This run uses the IHP SG13G2 PDK with a modified .lib file. The gates' delay, capacitance and power values were changed, so the results differ from those of the original IHP SG13G2. The other PDK files (.lef, .gds, wire RC) are unchanged.

[src/rtl/sort_pkg.sv]
// Shared types and constants for the sequential 4-input sorter.
// Holds the FSM state enum, the compare-exchange step table and the default data width.
package sort_pkg;

    localparam int unsigned DefaultW = 6;
    localparam int unsigned NumSteps = 5;
    localparam logic [2:0]  LastStep = 3'd4;

    typedef enum logic [1:0] {
        StIdle,
        StRun,
        StDone
    } state_e;

    // Index pairs {i, j} visited in step order; together they form a 4-input sorting network
    localparam logic [3:0] StepPairs [NumSteps] = '{
        {2'd0, 2'd1},
        {2'd2, 2'd3},
        {2'd0, 2'd2},
        {2'd1, 2'd3},
        {2'd1, 2'd2}
    };

    // Table lookup with a safe fallback for unused step codes
    function automatic logic [3:0] step_pair(input logic [2:0] step);
        logic [3:0] pair;
        pair = {2'd0, 2'd1};
        if (step <= LastStep) begin
            pair = StepPairs[step];
        end
        return pair;
    endfunction

endpackage

[src/rtl/cmp_swap.sv]
// Single compare-exchange cell: orders two unsigned operands.
// Equal operands are never flagged as swapped.
module cmp_swap #(
    parameter int unsigned w = sort_pkg::DefaultW
) (
    input  logic [w-1:0] x,
    input  logic [w-1:0] y,
    output logic [w-1:0] lo,
    output logic [w-1:0] hi,
    output logic         swapped
);

    // Strict greater-than keeps equal values in place
    always_comb begin
        swapped = (x > y);
        lo      = swapped ? y : x;
        hi      = swapped ? x : y;
    end

endmodule

[src/rtl/sort4_seq.sv]
// Sequential 4-operand sorter: one compare-exchange per cycle through a single shared
// comparator, five steps per sort, results held until the next completed sort.
// Optional feature: define SORT4_SEQ_SWAPCNT_EN to add the 'swaps' exchange-count output.
module sort4_seq
    import sort_pkg::*;
#(
    parameter int unsigned w = DefaultW
) (
    input  logic         clk,
    input  logic         rst,
    input  logic         start,
    input  logic [w-1:0] a,
    input  logic [w-1:0] b,
    input  logic [w-1:0] c,
    input  logic [w-1:0] d,
    output logic         busy,
    output logic         done,
    output logic [w-1:0] min,
    output logic [w-1:0] midl,
    output logic [w-1:0] midh,
`ifdef SORT4_SEQ_SWAPCNT_EN
    output logic [2:0]   swaps,
`endif
    output logic [w-1:0] max
);

    state_e       r_state;
    state_e       w_state_nxt;
    logic [2:0]   r_step;
    logic [w-1:0] r_data [4];
    logic [w-1:0] w_data_nxt [4];
    logic [w-1:0] r_min;
    logic [w-1:0] r_midl;
    logic [w-1:0] r_midh;
    logic [w-1:0] r_max;

    logic [3:0]   w_pair;
    logic [1:0]   w_idx_i;
    logic [1:0]   w_idx_j;
    logic [w-1:0] w_x;
    logic [w-1:0] w_y;
    logic [w-1:0] w_lo;
    logic [w-1:0] w_hi;
    logic         w_swapped;
    logic         w_last;

    assign w_pair  = step_pair(r_step);
    assign w_idx_i = w_pair[3:2];
    assign w_idx_j = w_pair[1:0];
    assign w_x     = r_data[w_idx_i];
    assign w_y     = r_data[w_idx_j];
    assign w_last  = (r_step == LastStep);

    cmp_swap #(
        .w (w)
    ) u_cmp_swap (
        .x       (w_x),
        .y       (w_y),
        .lo      (w_lo),
        .hi      (w_hi),
        .swapped (w_swapped)
    );

    // Working set after this cycle's exchange; only the selected pair is rewritten
    always_comb begin
        for (int k = 0; k < 4; k++) begin
            w_data_nxt[k] = r_data[k];
        end
        if (w_swapped) begin
            w_data_nxt[w_idx_i] = w_lo;
            w_data_nxt[w_idx_j] = w_hi;
        end
    end

    // FSM state register
    always_ff @(posedge clk or negedge rst) begin
        if (!rst) begin
            r_state <= StIdle;
        end else begin
            r_state <= w_state_nxt;
        end
    end

    // FSM next state and status outputs; start is only looked at in IDLE
    always_comb begin
        w_state_nxt = r_state;
        busy        = 1'b0;
        done        = 1'b0;
        case (r_state)
            StIdle: begin
                if (start) begin
                    w_state_nxt = StRun;
                end
            end
            StRun: begin
                busy = 1'b1;
                if (w_last) begin
                    w_state_nxt = StDone;
                end
            end
            StDone: begin
                done        = 1'b1;
                w_state_nxt = StIdle;
            end
            default: begin
                w_state_nxt = StIdle;
            end
        endcase
    end

    // Operand capture, step sequencing and result write-back on the final step
    always_ff @(posedge clk or negedge rst) begin
        if (!rst) begin
            r_step <= 3'd0;
            for (int k = 0; k < 4; k++) begin
                r_data[k] <= '0;
            end
            r_min  <= '0;
            r_midl <= '0;
            r_midh <= '0;
            r_max  <= '0;
        end else begin
            case (r_state)
                StIdle: begin
                    if (start) begin
                        r_data[0] <= a;
                        r_data[1] <= b;
                        r_data[2] <= c;
                        r_data[3] <= d;
                        r_step    <= 3'd0;
                    end
                end
                StRun: begin
                    for (int k = 0; k < 4; k++) begin
                        r_data[k] <= w_data_nxt[k];
                    end
                    if (w_last) begin
                        r_step <= 3'd0;
                        r_min  <= w_data_nxt[0];
                        r_midl <= w_data_nxt[1];
                        r_midh <= w_data_nxt[2];
                        r_max  <= w_data_nxt[3];
                    end else begin
                        r_step <= r_step + 3'd1;
                    end
                end
                default: begin
                end
            endcase
        end
    end

    assign min  = r_min;
    assign midl = r_midl;
    assign midh = r_midh;
    assign max  = r_max;

`ifdef SORT4_SEQ_SWAPCNT_EN
    logic [2:0] r_swap_cnt;
    logic [2:0] r_swaps;
    logic [2:0] w_swap_cnt_nxt;

    assign w_swap_cnt_nxt = r_swap_cnt + {2'b00, w_swapped};

    // Exchange counter for the sort in flight; published alongside the results
    always_ff @(posedge clk or negedge rst) begin
        if (!rst) begin
            r_swap_cnt <= 3'd0;
            r_swaps    <= 3'd0;
        end else if (r_state == StIdle && start) begin
            r_swap_cnt <= 3'd0;
        end else if (r_state == StRun) begin
            r_swap_cnt <= w_swap_cnt_nxt;
            if (w_last) begin
                r_swaps <= w_swap_cnt_nxt;
            end
        end
    end

    assign swaps = r_swaps;
`endif

endmodule

[config.mk]
export PLATFORM = ihp-sg13g2
export DESIGN_NAME = sort4_seq
export DESIGN_NICKNAME = d
export VERILOG_FILES = /design/src/rtl/sort_pkg.sv /design/src/rtl/cmp_swap.sv /design/src/rtl/sort4_seq.sv
export SDC_FILE = /design/constraint.sdc
export NUM_CORES = 1
export LEC_CHECK = 0
export BUFFER_PORTS_ARGS = -buffer_cell sg13g2_buf_2
export CAP_MARGIN = 20
export CORE_MARGIN = 24
export CORE_UTILIZATION = 65
export CTS_CLUSTER_DIAMETER = 100
export DETAILED_ROUTE_END_ITERATION = 12
export LIB_FILES = /design/modified/sg13g2_stdcell_typ_1p20V_25C.lib
export PLACE_DENSITY_LB_ADDON = 0.2
export SYNTH_ARGS = -nofsm -noshare
export SYNTH_HDL_FRONTEND = slang
export SYNTH_SLANG_ARGS = --single-unit
[constraint.sdc]
create_clock -name clk -period 4.8 [get_ports clk]
set_clock_uncertainty 0.2 [all_clocks]
set_input_delay 0.48 -clock clk [delete_from_list [all_inputs] [get_ports clk]]
set_output_delay 0.48 -clock clk [all_outputs]
set_load 0.005 [all_outputs]
[ihp-sg13g2_excerpts/config.mk]
# Some lines of ihp-sg13g2/config.mk
# The design's config.mk overrides what is set with ?=.
export DONT_USE_CELLS += \
sg13g2_lgcp_1 \
sg13g2_sighold \
sg13g2_slgcp_1 \
sg13g2_dfrbp_2
export MIN_ROUTING_LAYER    ?= Metal2
export MAX_ROUTING_LAYER    ?= Metal5
[ihp-sg13g2_excerpts/tech.lef]
# Some lines of ihp-sg13g2/lef/sg13g2_tech.lef
LAYER Metal1
  TYPE ROUTING ;
  DIRECTION HORIZONTAL ;
  PITCH 0.42 ;
  WIDTH 0.16 ;
END Metal1
LAYER Metal2
  TYPE ROUTING ;
  DIRECTION VERTICAL ;
  PITCH 0.48 ;
  WIDTH 0.20 ;
END Metal2
LAYER Metal3
  TYPE ROUTING ;
  DIRECTION HORIZONTAL ;
  PITCH 0.42 ;
  WIDTH 0.20 ;
END Metal3
LAYER Metal4
  TYPE ROUTING ;
  DIRECTION VERTICAL ;
  PITCH 0.48 ;
  WIDTH 0.20 ;
END Metal4
LAYER Metal5
  TYPE ROUTING ;
  DIRECTION HORIZONTAL ;
  PITCH 0.42 ;
  WIDTH 0.20 ;
END Metal5
# Some lines of ihp-sg13g2/lef/sg13g2_stdcell.lef
SITE CoreSite
  CLASS CORE ;
  SIZE 0.48 BY 3.78 ;
END CoreSite
[ihp-sg13g2_excerpts/setRC.tcl]
# Some lines of ihp-sg13g2/setRC.tcl
# Resistance in kohm and capacitance in pF, per um of wire. Final timing uses extracted values instead.
set_layer_rc -layer Metal2 -resistance 2.53519E-03 -capacitance 1.69121E-04
set_layer_rc -layer Metal3 -resistance 1.54329E-03 -capacitance 1.82832E-04
set_layer_rc -layer Metal4 -resistance 6.31424E-04 -capacitance 1.66454E-04
set_layer_rc -layer Metal5 -resistance 6.84051E-04 -capacitance 8.57431E-05
set_wire_rc -signal -resistance 2.07259E-03 -capacitance 1.73072E-04
set_wire_rc -clock -resistance 2.48603E-03 -capacitance 1.44812E-04
[ihp-sg13g2_excerpts/modified/cells.lib]
/* Modified .lib (not the original IHP SG13G2 values) */
/* An excerpt, not the whole library; the values are the modified ones that the flow read. Cells:
   for some kinds of gate, the type with the most instances after synthesis of run 1. Some cells of
   the worst setup path after layout of run 1 are included. Some of that path's arcs have their
   delay table, with only the index points near the path's slews and loads. Where several tables fit
   an arc's edges, the slowest sets its delay; tables that set no delay on this path are left out.
   Further tables are examples, with their first few index points only. Other cells, attributes and
   tables are omitted. */
/* /design/modified/sg13g2_stdcell_typ_1p20V_25C.lib (modified) */
library (sg13g2_stdcell_typ_1p20V_25C) {
  delay_model : table_lookup;
  capacitive_load_unit (1,pf);
  leakage_power_unit : "1pW";
  time_unit : "1ns";
  voltage_unit : "1V";
  nom_voltage : 1.2;
  power_lut_template (POWER_7x7ds1) {
    variable_1 : input_transition_time;
    variable_2 : total_output_net_capacitance;
  }
  lu_table_template (TIMING_DELAY_7x7ds1) {
    variable_1 : input_net_transition;
    variable_2 : total_output_net_capacitance;
  }
  power_lut_template (passive_POWER_7x1ds1) {
    variable_1 : input_transition_time;
  }
  cell (sg13g2_a21o_1) {
    area : 12.7008;
    pin (X) {
      direction : "output";
      function : "((A1*A2)+B1)";
      max_capacitance : 0.3;
      timing () {
        related_pin : "A2";
        timing_sense : positive_unate;
        timing_type : combinational;
        when : "!B1";
        cell_rise (TIMING_DELAY_7x7ds1) {
          index_1 ("0.0966, 0.174");
          index_2 ("0.001, 0.0234, 0.039");
          values ( \
            "0.0766422, 0.122799, 0.151336", \
            "0.0924111, 0.13928, 0.167864" \
          );
        }
      }
    }
    pin (A1) {
      direction : "input";
      capacitance : 0.00282628;
    }
    pin (A2) {
      direction : "input";
      capacitance : 0.00291963;
    }
    pin (B1) {
      direction : "input";
      capacitance : 0.0027369;
    }
  }
  cell (sg13g2_a21oi_1) {
    area : 9.072;
    cell_leakage_power : 258.718;
    pin (Y) {
      direction : "output";
      function : "!((A1*A2)+B1)";
      max_capacitance : 0.3;
    }
    pin (A1) {
      direction : "input";
      capacitance : 0.00313448;
    }
    pin (A2) {
      direction : "input";
      capacitance : 0.00317147;
    }
    pin (B1) {
      direction : "input";
      capacitance : 0.00299342;
    }
  }
  cell (sg13g2_and2_1) {
    area : 9.072;
    cell_leakage_power : 216.048;
    pin (X) {
      direction : "output";
      function : "(A*B)";
      max_capacitance : 0.3;
      timing () {
        related_pin : "A";
        timing_sense : positive_unate;
        timing_type : combinational;
        cell_rise (TIMING_DELAY_7x7ds1) {
          index_1 ("0.0966, 0.174, 0.3294");
          index_2 ("0.001, 0.0234");
          values ( \
            "0.0965175, 0.16488", \
            "0.117219, 0.186391", \
            "0.146477, 0.218508" \
          );
        }
      }
    }
    pin (A) {
      direction : "input";
      capacitance : 0.00216118;
    }
    pin (B) {
      direction : "input";
      capacitance : 0.0021557;
    }
  }
  cell (sg13g2_buf_1) {
    area : 7.2576;
    cell_leakage_power : 308.888;
    pin (X) {
      direction : "output";
      function : "A";
      max_capacitance : 0.3;
      timing () {
        related_pin : "A";
        timing_sense : positive_unate;
        timing_type : combinational;
        cell_rise (TIMING_DELAY_7x7ds1) {
          index_1 ("0.0186, 0.0966, 0.174, 0.3294");
          index_2 ("0.001, 0.0234, 0.039, 0.0648");
          values ( \
            "0.0487069, 0.113009, 0.155713, 0.226203", \
            "0.0813148, 0.146243, 0.189017, 0.259396", \
            "0.101712, 0.167363, 0.210056, 0.280553", \
            "0.13025, 0.19865, 0.241262, 0.311441" \
          );
        }
      }
    }
    pin (A) {
      direction : "input";
      capacitance : 0.00224076;
    }
  }
  cell (sg13g2_dfrbpq_1) {
    area : 48.9888;
    cell_leakage_power : 842.351;
    pin (Q) {
      direction : "output";
      function : "IQ";
      max_capacitance : 0.3;
      timing () {
        related_pin : "CLK";
        timing_sense : non_unate;
        timing_type : rising_edge;
        cell_rise (TIMING_DELAY_7x7ds1) {
          index_1 ("0.0186, 0.0966, 0.174");
          index_2 ("0.001, 0.0234");
          values ( \
            "0.132865, 0.188323", \
            "0.164801, 0.220747", \
            "0.186619, 0.242462" \
          );
        }
      }
    }
    pin (CLK) {
      direction : "input";
      capacitance : 0.00229883;
      internal_power () {
        rise_power (passive_POWER_7x1ds1) {
          index_1 ("0.0186, 0.0966");
          values ( \
            "0.00618621, 0.00596988" \
          );
        }
      }
    }
    pin (D) {
      direction : "input";
      capacitance : 0.00117828;
    }
    pin (RESET_B) {
      direction : "input";
      capacitance : 0.00422193;
    }
    ff (IQ,IQN) {
      clear : "RESET_B'";
      clocked_on : "CLK";
      next_state : "D";
    }
  }
  cell (sg13g2_inv_1) {
    area : 5.4432;
    cell_leakage_power : 116.556;
    pin (Y) {
      direction : "output";
      function : "!(A)";
      max_capacitance : 0.3;
      timing () {
        related_pin : "A";
        timing_sense : negative_unate;
        timing_type : combinational;
        cell_rise (TIMING_DELAY_7x7ds1) {
          index_1 ("0.0186, 0.0966, 0.174");
          index_2 ("0.001, 0.0234");
          values ( \
            "0.0170687, 0.0704644", \
            "0.0330617, 0.105725", \
            "0.0410512, 0.133655" \
          );
        }
      }
    }
    pin (A) {
      direction : "input";
      capacitance : 0.00289612;
    }
  }
  cell (sg13g2_mux2_1) {
    area : 18.144;
    cell_leakage_power : 443.41;
    pin (X) {
      direction : "output";
      function : "(!S*A0)+(S*A1)";
      max_capacitance : 0.3;
      timing () {
        related_pin : "S";
        timing_sense : negative_unate;
        timing_type : combinational;
        when : "(A0 * !A1)";
        cell_fall (TIMING_DELAY_7x7ds1) {
          index_1 ("0.0966, 0.174");
          index_2 ("0.001, 0.0234");
          values ( \
            "0.111795, 0.154698", \
            "0.125623, 0.168449" \
          );
        }
      }
      internal_power () {
        related_pin : "S";
        rise_power (POWER_7x7ds1) {
          index_1 ("0.0186, 0.0966");
          index_2 ("0.001, 0.0234");
          values ( \
            "0.00490146, 0.00510698", \
            "0.00485213, 0.00504723" \
          );
        }
      }
    }
    pin (A0) {
      direction : "input";
      capacitance : 0.00244688;
    }
    pin (A1) {
      direction : "input";
      capacitance : 0.00253846;
    }
    pin (S) {
      direction : "input";
      capacitance : 0.00444427;
    }
  }
  cell (sg13g2_nand2_1) {
    area : 7.2576;
    cell_leakage_power : 188.49;
    pin (Y) {
      direction : "output";
      function : "!(A*B)";
      max_capacitance : 0.3;
      timing () {
        related_pin : "A";
        timing_sense : negative_unate;
        timing_type : combinational;
        cell_rise (TIMING_DELAY_7x7ds1) {
          index_1 ("0.0186, 0.0966");
          index_2 ("0.001, 0.0234, 0.039");
          values ( \
            "0.0156754, 0.0599336, 0.0897662", \
            "0.0301569, 0.089364, 0.120261" \
          );
        }
      }
    }
    pin (A) {
      direction : "input";
      capacitance : 0.00308795;
    }
    pin (B) {
      direction : "input";
      capacitance : 0.00318659;
    }
  }
  cell (sg13g2_nor2_1) {
    area : 7.2576;
    cell_leakage_power : 111.947;
    pin (Y) {
      direction : "output";
      function : "!(A+B)";
      max_capacitance : 0.3;
      timing () {
        related_pin : "A";
        timing_sense : negative_unate;
        timing_type : combinational;
        cell_rise (TIMING_DELAY_7x7ds1) {
          index_1 ("0.0186, 0.0966");
          index_2 ("0.001, 0.0234");
          values ( \
            "0.0293635, 0.121042", \
            "0.0459274, 0.142828" \
          );
        }
      }
    }
    pin (A) {
      direction : "input";
      capacitance : 0.00322312;
    }
    pin (B) {
      direction : "input";
      capacitance : 0.0030942;
    }
  }
  cell (sg13g2_o21ai_1) {
    area : 9.072;
    cell_leakage_power : 229.218;
    pin (Y) {
      direction : "output";
      function : "!((A1+A2)*B1)";
      max_capacitance : 0.3;
      timing () {
        related_pin : "A2";
        timing_sense : negative_unate;
        timing_type : combinational;
        cell_rise (TIMING_DELAY_7x7ds1) {
          index_1 ("0.0186, 0.0966");
          index_2 ("0.001, 0.0234");
          values ( \
            "0.0643322, 0.238", \
            "0.0966871, 0.277191" \
          );
        }
      }
      internal_power () {
        related_pin : "B1";
        rise_power (POWER_7x7ds1) {
          index_1 ("0.0186, 0.0966, 0.174");
          index_2 ("0.001, 0.0234");
          values ( \
            "0.00139817, 0.00182217", \
            "0.00127155, 0.00162731", \
            "0.00139397, 0.00150788" \
          );
        }
      }
    }
    pin (A1) {
      direction : "input";
      capacitance : 0.00343898;
    }
    pin (A2) {
      direction : "input";
      capacitance : 0.00340741;
    }
    pin (B1) {
      direction : "input";
      capacitance : 0.00327382;
    }
  }
  cell (sg13g2_or2_1) {
    area : 9.072;
    cell_leakage_power : 170.045;
    pin (X) {
      direction : "output";
      function : "(A+B)";
      max_capacitance : 0.3;
      timing () {
        related_pin : "A";
        timing_sense : positive_unate;
        timing_type : combinational;
        cell_rise (TIMING_DELAY_7x7ds1) {
          index_1 ("0.0966, 0.174");
          index_2 ("0.039, 0.0648");
          values ( \
            "0.124144, 0.167834", \
            "0.139268, 0.182919" \
          );
        }
      }
    }
    pin (A) {
      direction : "input";
      capacitance : 0.00311063;
    }
    pin (B) {
      direction : "input";
      capacitance : 0.00289437;
    }
  }
  cell (sg13g2_xor2_1) {
    area : 14.5152;
    cell_leakage_power : 415.838;
    pin (X) {
      direction : "output";
      function : "(A^B)";
      max_capacitance : 0.3;
      timing () {
        related_pin : "A";
        timing_sense : non_unate;
        timing_type : combinational;
        cell_rise (TIMING_DELAY_7x7ds1) {
          index_1 ("0.0186, 0.0966");
          index_2 ("0.001, 0.0234, 0.039");
          values ( \
            "0.0651861, 0.21164, 0.311947", \
            "0.096947, 0.248381, 0.349014" \
          );
        }
      }
    }
    pin (A) {
      direction : "input";
      capacitance : 0.00476857;
    }
    pin (B) {
      direction : "input";
      capacitance : 0.00426256;
    }
  }
}
# results with the modified .lib
# The excerpt's cells in the synthesized netlist of run 1
[synth_cell_usage]
columns = ["cell_type", "count", "total_area_um2"]
rows = [
  ["o21ai_1", 70, 635.0],
  ["dfrbpq_1", 53, 2596.4],
  ["a21oi_1", 49, 444.5],
  ["nand2_1", 47, 341.1],
  ["nor2_1", 40, 290.3],
  ["inv_1", 29, 157.9],
  ["mux2_1", 28, 508.0],
  ["buf_1", 23, 166.9],
  ["a21o_1", 17, 215.9],
  ["and2_1", 15, 136.1],
  ["or2_1", 10, 90.7],
  ["xor2_1", 1, 14.5],
  ["other types (23)", 163, 2058.6],
  ["all cells", 545, 7656.0],
]

# Slew, load and delay along the final worst setup path of run 1
# With extracted wires. A load is pins plus wire; the timer also models wire resistance, so a delay can differ from the table's value at that load.
[layout_path_start]
path_kind = "register -> register"
launch_clock_arrival_ns = 0.2274
[layout_path_arcs]
columns = ["cell_type", "pins", "edges", "wire_delay_in_ns", "input_slew_ns", "load_pF", "cell_delay_ns"]
rows = [
  ["dfrbpq_1", "CLK -> Q", "rise -> rise", 0.0000, 0.0516, 0.0215, 0.1970],
  ["buf_1", "A -> X", "rise -> rise", 0.0004, 0.0802, 0.0446, 0.1968],
  ["buf_1", "A -> X", "rise -> rise", 0.0001, 0.1828, 0.0389, 0.2113],
  ["buf_1", "A -> X", "rise -> rise", 0.0006, 0.1611, 0.0378, 0.2030],
  ["buf_1", "A -> X", "rise -> rise", 0.0007, 0.1567, 0.0327, 0.1877],
  ["and2_1", "A -> X", "rise -> rise", 0.0004, 0.1366, 0.0119, 0.1406],
  ["a221oi_1", "B1 -> Y", "rise -> fall", 0.0001, 0.0605, 0.0053, 0.0534],
  ["o21ai_1", "A2 -> Y", "fall -> rise", 0.0000, 0.0526, 0.0205, 0.2321],
  ["a21oi_2", "A2 -> Y", "rise -> fall", 0.0001, 0.2525, 0.0082, 0.0783],
  ["o21ai_1", "A1 -> Y", "fall -> rise", 0.0000, 0.0582, 0.0176, 0.2187],
  ["buf_1", "A -> X", "rise -> rise", 0.0002, 0.2508, 0.0327, 0.2079],
  ["buf_1", "A -> X", "rise -> rise", 0.0004, 0.1370, 0.0364, 0.1926],
  ["or2_1", "A -> X", "rise -> rise", 0.0005, 0.1510, 0.0411, 0.1381],
  ["mux2_1", "S -> X", "rise -> fall", 0.0005, 0.1050, 0.0100, 0.1304],
  ["a221oi_1", "A1 -> Y", "fall -> rise", 0.0000, 0.0364, 0.0090, 0.1206],
  ["a21o_1", "A2 -> X", "rise -> rise", 0.0001, 0.1167, 0.0026, 0.0840],
]
[layout_path_end]
arrival_ns = 2.8243
required_ns = 4.7285
slack_ns = 1.9042

# results with the modified .lib
==> results of run 1 <==
[cell families (layout without fill, tap and decap cells)]
group	after synthesis	count (layout)	synth area share
buf+inv	84	152	0.116
xor+xnor	1	1	0.00190
compound gates	186	186	0.255
simple gates	193	193	0.222
mux	28	28	0.0664
flops	53	53	0.339
[worst max-delay path, cell delays in order (launching register included)]
cell      delay, ps
dfrbpq_1        200
buf_1           200
buf_1           210
buf_1           200
buf_1           190
and2_1          140
a221oi_1         50
o21ai_1         230
a21oi_2          80
o21ai_1         220
buf_1           210
buf_1           190
or2_1           140
mux2_1          130
a221oi_1        120
a21o_1           80
[state kept, by name, indices dropped and copies added (netlist names)]
| signal | count |
|---|---|
| r_data | 24 |
| r_state | 2 |
| r_step | 3 |
| max | 6 |
| min | 6 |
| midh | 6 |
| midl | 6 |
[cell usage in the layout (no fill, tap or decap)]
master	Yosys	final
nor2b_1	8	8
inv_1	29	29
nor3_1	12	12
buf_2	9	55
nor2_2	3	3
mux2_1	28	28
nand2_1	47	47
or4_1	4	4
inv_2	2	2
o21ai_1	70	70
buf_1	23	56
nor2_1	40	40
nand2b_1	19	19
a21o_1	17	17
a221oi_1	29	29
nor4_1	4	4
nor2b_2	2	2
xor2_1	1	1
nand3b_1	10	10
dfrbpq_1	53	53
or2_1	10	10
buf_4	10	9
and3_1	2	2
inv_8	1	1
and4_1	1	1
nand3_1	10	10
or3_1	3	3
a21oi_2	2	2
a21oi_1	49	49
and2_2	1	1
a22oi_1	19	19
nand4_1	2	2
and2_1	15	15
[cell type report]
| type | instances | area (um^2) |
|---|---|---|
| fill | 581 | 3480 |
| multi-input combinational | 408 | 4170 |
| clock buffer | 12 | 158 |
| inverter | 32 | 191 |
| sequential | 53 | 2600 |
| timing repair buffer | 108 | 878 |
[worst max path at each step]
stage,from,cells after the start,slack (ps),endpoint
2_1_floorplan,r_step[2]$_DFFE_PN0P_,15,3100,r_data[12]$_DFFE_PN0P_
5_1_grt,r_step[2]$_DFFE_PN0P_,15,1750,r_data[12]$_DFFE_PN0P_
3_3_place_gp,r_step[2]$_DFFE_PN0P_,15,2140,r_data[12]$_DFFE_PN0P_
4_1_cts,r_step[2]$_DFFE_PN0P_,15,1970,r_data[12]$_DFFE_PN0P_
6_report,r_step[2]$_DFFE_PN0P_,15,1900,r_data[12]$_DFFE_PN0P_
3_5_place_dp,r_step[2]$_DFFE_PN0P_,15,2000,r_data[12]$_DFFE_PN0P_
[metrics by stage]
stage               setup slack [ps]  instances  area (um^2)  hold WS [ps]   util
floorplan                       3100        545         7660          20.1      -
finish                          1900        613         8000          39.4  0.697
detailed placement              2000        601         7840          27.5  0.683
global route                    1750        613         8000          54.0  0.697
CTS                             1970        613         8000          41.5  0.697
global placement                2140        601         7840          25.8  0.683
[per-layer routing]
metal,wire [um],share of wire
Metal2,8600,0.47
Metal3,8350,0.45
Metal4,1460,0.079
Metal5,18,0.00098
==> run metrics, run 1 <==
Distinct cells, synth 35; fmax 345 MHz; gr ovfl total 0; # IOs 53; r2r setup slk 1900 ps; period utilization 0.603; hold violation count in the final report 0; top cell type's share of synthesized area 0.339; top cells by area, synth dfrbpq_1 (34%), o21ai_1 (8.3%), mux2_1 (6.6%); initial antenna violation count 0; Max Cap Violations 0; Synth Cell Area between 7000 and 8000 um^2; critical path class reg -> reg; Initial Util 0.667; worst reg2reg startpoint r_step[2]$_DFFE_PN0P_; Post-CTS Hold Fix Bufs 0; number of well taps 0; Root Driver buf_4; CTS Buf Count 9; average footprint of a synthesized cell 14.0 um^2; # clock sinks 53; Remaining DRCs 0; cells after synthesis 545; area delta synth->final 4.46%; FF-to-FF End r_data[12]$_DFFE_PN0P_; Worst-Skew Late Latency roughly 230 ps; global routing usage on Metal4 0.00414; post_cts resized 0; Die Wd ~160 um; DRT antenna net count 0; Slew @ Worst Pin 521 ps; status complete, no violations; HP Class reg -> reg; Core Rows 28; Die H 157 um; Ys Warns 1; Post-synth top flop dfrbpq_1; DR WL/cell 30.1 um; Synth Register Bits 53; largest area contributor in the netlist dfrbpq_1; top cells by count, synth o21ai_1 (70), dfrbpq_1 (53), a21oi_1 (49), nand2_1 (47), nor2_1 (40); Hold Startpoint midl[4]$_DFFE_PN0P_; Core Box Area between 10000 and 15000 um^2; gr usage total 0.103; post-synth net total around 570; clk buf depth 2; Routed WL 18.4 mm; Min-Delay Path Depth 2; RePlAce Congestion roughly 0.5; end of the worst hold path midl[4]$_DFFE_PN0P_; first-pass GRT wire length 28.9 mm; number of nets in the layout 639; die area 24500 um^2; share of layout cells above drive strength 1 0.122; DRT Pass-1 Iters 5; RSZ-0062 raised after global routing no; Worst-path clk slew ~50 ps; Metal3 Resource Use GR 0.165; CP Data Arrival Time between 2000 and 3000 ps; Setup TNS 0 ps; vias per cell 7.15; PortBufs 52; Slew Viols, Final 0; DP HPWL 14.8 mm; Metal2 Use GR 0.254; CTS tree done; vias in the first global route 4327; GRT busiest layer Metal2; Vias 4384; number of post-CTS setup repair buffers 0; max-fanout violation count 0; diode count 0; most common cell in the netlist o21ai_1; register area share after synthesis 0.339; CP required 4730 ps; DR iter-0 viols 554; H-tree levels 3; Worst Setup End Kind flop; largest net degree at the start of global routing 9; CP Max Fanout 8; clock period minus worst slack 2900 ps; critical path launch point type flop; endpoints failing setup 0; max_slew headroom 0.792; R2R depth 15
Power of run 1 is left out: the tool's default activity adds up to more than one toggle a clock period on the data nets, which glitch-free logic cannot reach.
==> inputs of run 2 (changes only) <==
Settings changed: ABC_AREA set to 1, CORE_UTILIZATION 65 to 59.
Clock period 4.8 ns to 3 ns, I/O delays scaled along.
# results with the modified .lib
==> run metrics, run 2 <==
status complete, no violations; CP max stage delay 200 ps (-30 ps); Die Wd 153 um (-2.6%); register area share after synthesis 0.403 (+0.0638); die area 23300 um^2 (-5.1%); clk buf depth 2 (unchanged); top cells by area, synth dfrbpq_1 (40%), nand2_1 (12%), nand3_1 (9.3%); top cell type's share of synthesized area 0.403 (+0.0638); worst reg2reg startpoint r_step[2]$_DFFE_PN0P_; Setup TNS 0 ps (unchanged); wire length on Metal2 7.29 mm (-15%); CP Max Fanout 8 (unchanged); end of the worst hold path r_data[18]$_DFFE_PN0P_; DRT Pass-1 Iters 4 (-1); Routed WL 14.1 mm (-24%); filler cell count 545 (-6.2%); area delta synth->final 8.39%; Post-Layout Cell Count 553 (-9.8%); Slew @ Worst Pin 257 ps (-264 ps); share of layout cells above drive strength 1 0.212 (+0.0892); Worst-Skew Late Latency 230 ps (about the same); largest net degree at the start of global routing 9 (unchanged); Hold Startpoint a[0]; max-fanout violation count 0 (unchanged); cells after synthesis 478 (-12%); Remaining DRCs 0 (unchanged); CTS Buf Count 9 (unchanged); DR iter-0 viols 261 (-53%); CP Data Arrival Time 1970 ps (-850 ps); post-synth net total 505 (-12%); Ys Warns 1 (unchanged); Worst Setup End Kind flop; worst path cell trace buf_1 -> nand2_2 -> nand2_2 -> buf_1 -> nand2_1 -> nand3_1 -> nand2_1 -> inv_1 -> nor2_1 -> a21oi_2 -> nand2_1 -> nand2_1 -> nand2_2 -> nand2_2 -> buf_1 -> nand2_2 -> nand3_1 -> nand2_2 -> a21oi_1 -> nand2b_1; hold violation count in the final report 0 (unchanged); Crit path buffers/inverters 4 (-2); most flop-heavy register r_data; gr ovfl total 0 (unchanged); endpoints failing setup 0 (unchanged); number of nets in the layout 579 (-9.4%); initial antenna violation count 0 (unchanged); vias in the first global route 3425 (-21%); H-tree levels 3 (unchanged); Root Driver buf_4; crit-path most repeated cell nand2_2; most frequent cells in the layout nand2_1 (107), nand3_1 (66), buf_2 (55); period utilization 0.680 (+0.0764); most common cell in the netlist nand2_1; Synth Register Bits 53 (unchanged); diode count 0 (unchanged); Inst Count DP 541 (-10%); Min-Delay Path Depth 3 (+1); average footprint of a synthesized cell 13.5 um^2 (-4.0%); Core Box Area 10200 um^2 (-11%); R2R depth 20 (+5); number of post-CTS setup repair buffers 0 (unchanged); number of well taps 0 (unchanged); first-pass GRT wire length 22.2 mm (-23%); critical path class reg -> reg; top cells by count, synth nand2_1 (107), nand3_1 (66), dfrbpq_1 (53), a21oi_1 (39), inv_1 (35); Slew Viols, Final 0 (unchanged); Metal4 wire length 873 um (-40%); RePlAce Congestion 0.487 (-4.2%); Initial Util 0.630 (-0.0373); DRT antenna net count 0 (unchanged); PortBufs 52 (unchanged); Worst-path clk slew 50 ps (about the same); Post-CTS Hold Fix Bufs 0 (unchanged); clock period minus worst slack 2040 ps (-857 ps); Synth Cell Area 6440 um^2 (-16%); largest area contributor in the netlist dfrbpq_1; DR WL/cell 25.5 um (-15%); CTS tree done; critical path launch point type flop; DP HPWL 11.3 mm (-23%); CP required 2930 ps (-1800 ps); Crit-path slowest cell dfrbpq_1; Distinct cells, synth 29 (-17%); fmax 490 MHz (+42%); Die H 153 um (-2.6%); RSZ-0062 raised after global routing no; HP Class in -> reg; leading cell type in the layout, fill and taps excluded nand2_1; Post-synth top flop dfrbpq_1; Top Family by Delay on Critical Path simple AND/OR/NAND/NOR gates; post_cts resized 0 (unchanged); Core Rows 26 (-7.1%); gr usage total 0.0823 (-0.0209); Max Cap Violations 0 (unchanged); # clock sinks 53 (unchanged); r2r setup slk 960 ps (-940 ps); max reg flops 24 (unchanged); FF-to-FF End midl[1]$_DFFE_PN0P_; Vias 3484 (-21%); Metal3 wire length 5.93 mm (-29%); max_slew headroom 0.897 (+0.105); vias per cell 6.30 (-12%); # IOs 53 (unchanged)
run 2: changes by cell type in the layout (fill, tap and decap cells not counted), moves of 15 or more:
| cell | previous run | this run |
|---|---|---|
| o21ai_1 | 70 | 9 |
| nand2_1 | 47 | 107 |
| nand3_1 | 10 | 66 |
| nand2_2 | 0 | 30 |
| a221oi_1 | 29 | 1 |
| mux2_1 | 28 | 7 |
| buf_1 | 56 | 37 |
| and2_1 | 15 | 0 |
| nor2_1 | 40 | 25 |
run 2: how the worst max path moves through the flow:
stage / startpoint / endpoint / slack, ps / cells after the start
finish: r_step[2]$_DFFE_PN0P_ / midl[1]$_DFFE_PN0P_ / 960 / 20
global route: r_step[2]$_DFFE_PN0P_ / midl[1]$_DFFE_PN0P_ / 810 / 20
CTS: r_step[2]$_DFFE_PN0P_ / r_data[14]$_DFFE_PN0P_ / 1000 / 22
detailed placement: r_step[2]$_DFFE_PN0P_ / r_data[14]$_DFFE_PN0P_ / 1020 / 22
global placement: r_step[2]$_DFFE_PN0P_ / r_data[14]$_DFFE_PN0P_ / 1080 / 22
floorplan: r_step[2]$_DFFE_PN0P_ / midl[0]$_DFFE_PN0P_ / 1580 / 20
run 2: final cells by class:
class	count	area, um^2	area share
clock buffers	12	158	0.0226
repair buffers	89	740	0.106
multi-input cells	354	3220	0.461
flip-flops and latches	53	2600	0.372
inverters	45	274	0.0392
run 2: worst reg2reg max path: cells and delay by family, from the launching register on:
family | cells | stage delay, ps
AND/OR/NAND/NOR | 14 | 820
flip-flops | 1 | 200
AO/OA/AOI/OAI | 2 | 80
buffers and inverters | 4 | 660
run 2: metrics by stage:
stage	area [um^2]	hold slack, ps	utilization	setup WS, ps
6_report	6990	26.6	0.682	961
5_1_grt	6990	4.00	0.682	809
4_1_cts	6990	17.1	0.682	998
3_5_place_dp	6830	22.7	0.667	1020
3_3_place_gp	6830	21.8	0.667	1080
2_1_floorplan	6440	13.8	-	1580
run 2: cells by family (layout without fill, tap and decap cells):
group | count (synthesis) | in the layout | share of synthesized area
muxes | 7 | 7 | 0.0197
DFF | 53 | 53 | 0.403
and+or+nand+nor | 267 | 267 | 0.351
buffers and inverters | 71 | 146 | 0.0980
AOI/OAI and AO/OA | 80 | 80 | 0.128
run 2: layer usage:
layer / vias to the layer above / share of wire / GRT usage
Metal1: 1743 / - / -
Metal4: 0 / 0.062 / 0.00347
Metal5: - / 0 / 0
Metal3: 158 / 0.42 / 0.123
Metal2: 1583 / 0.52 / 0.214
Power of run 2 is left out for the same reason.
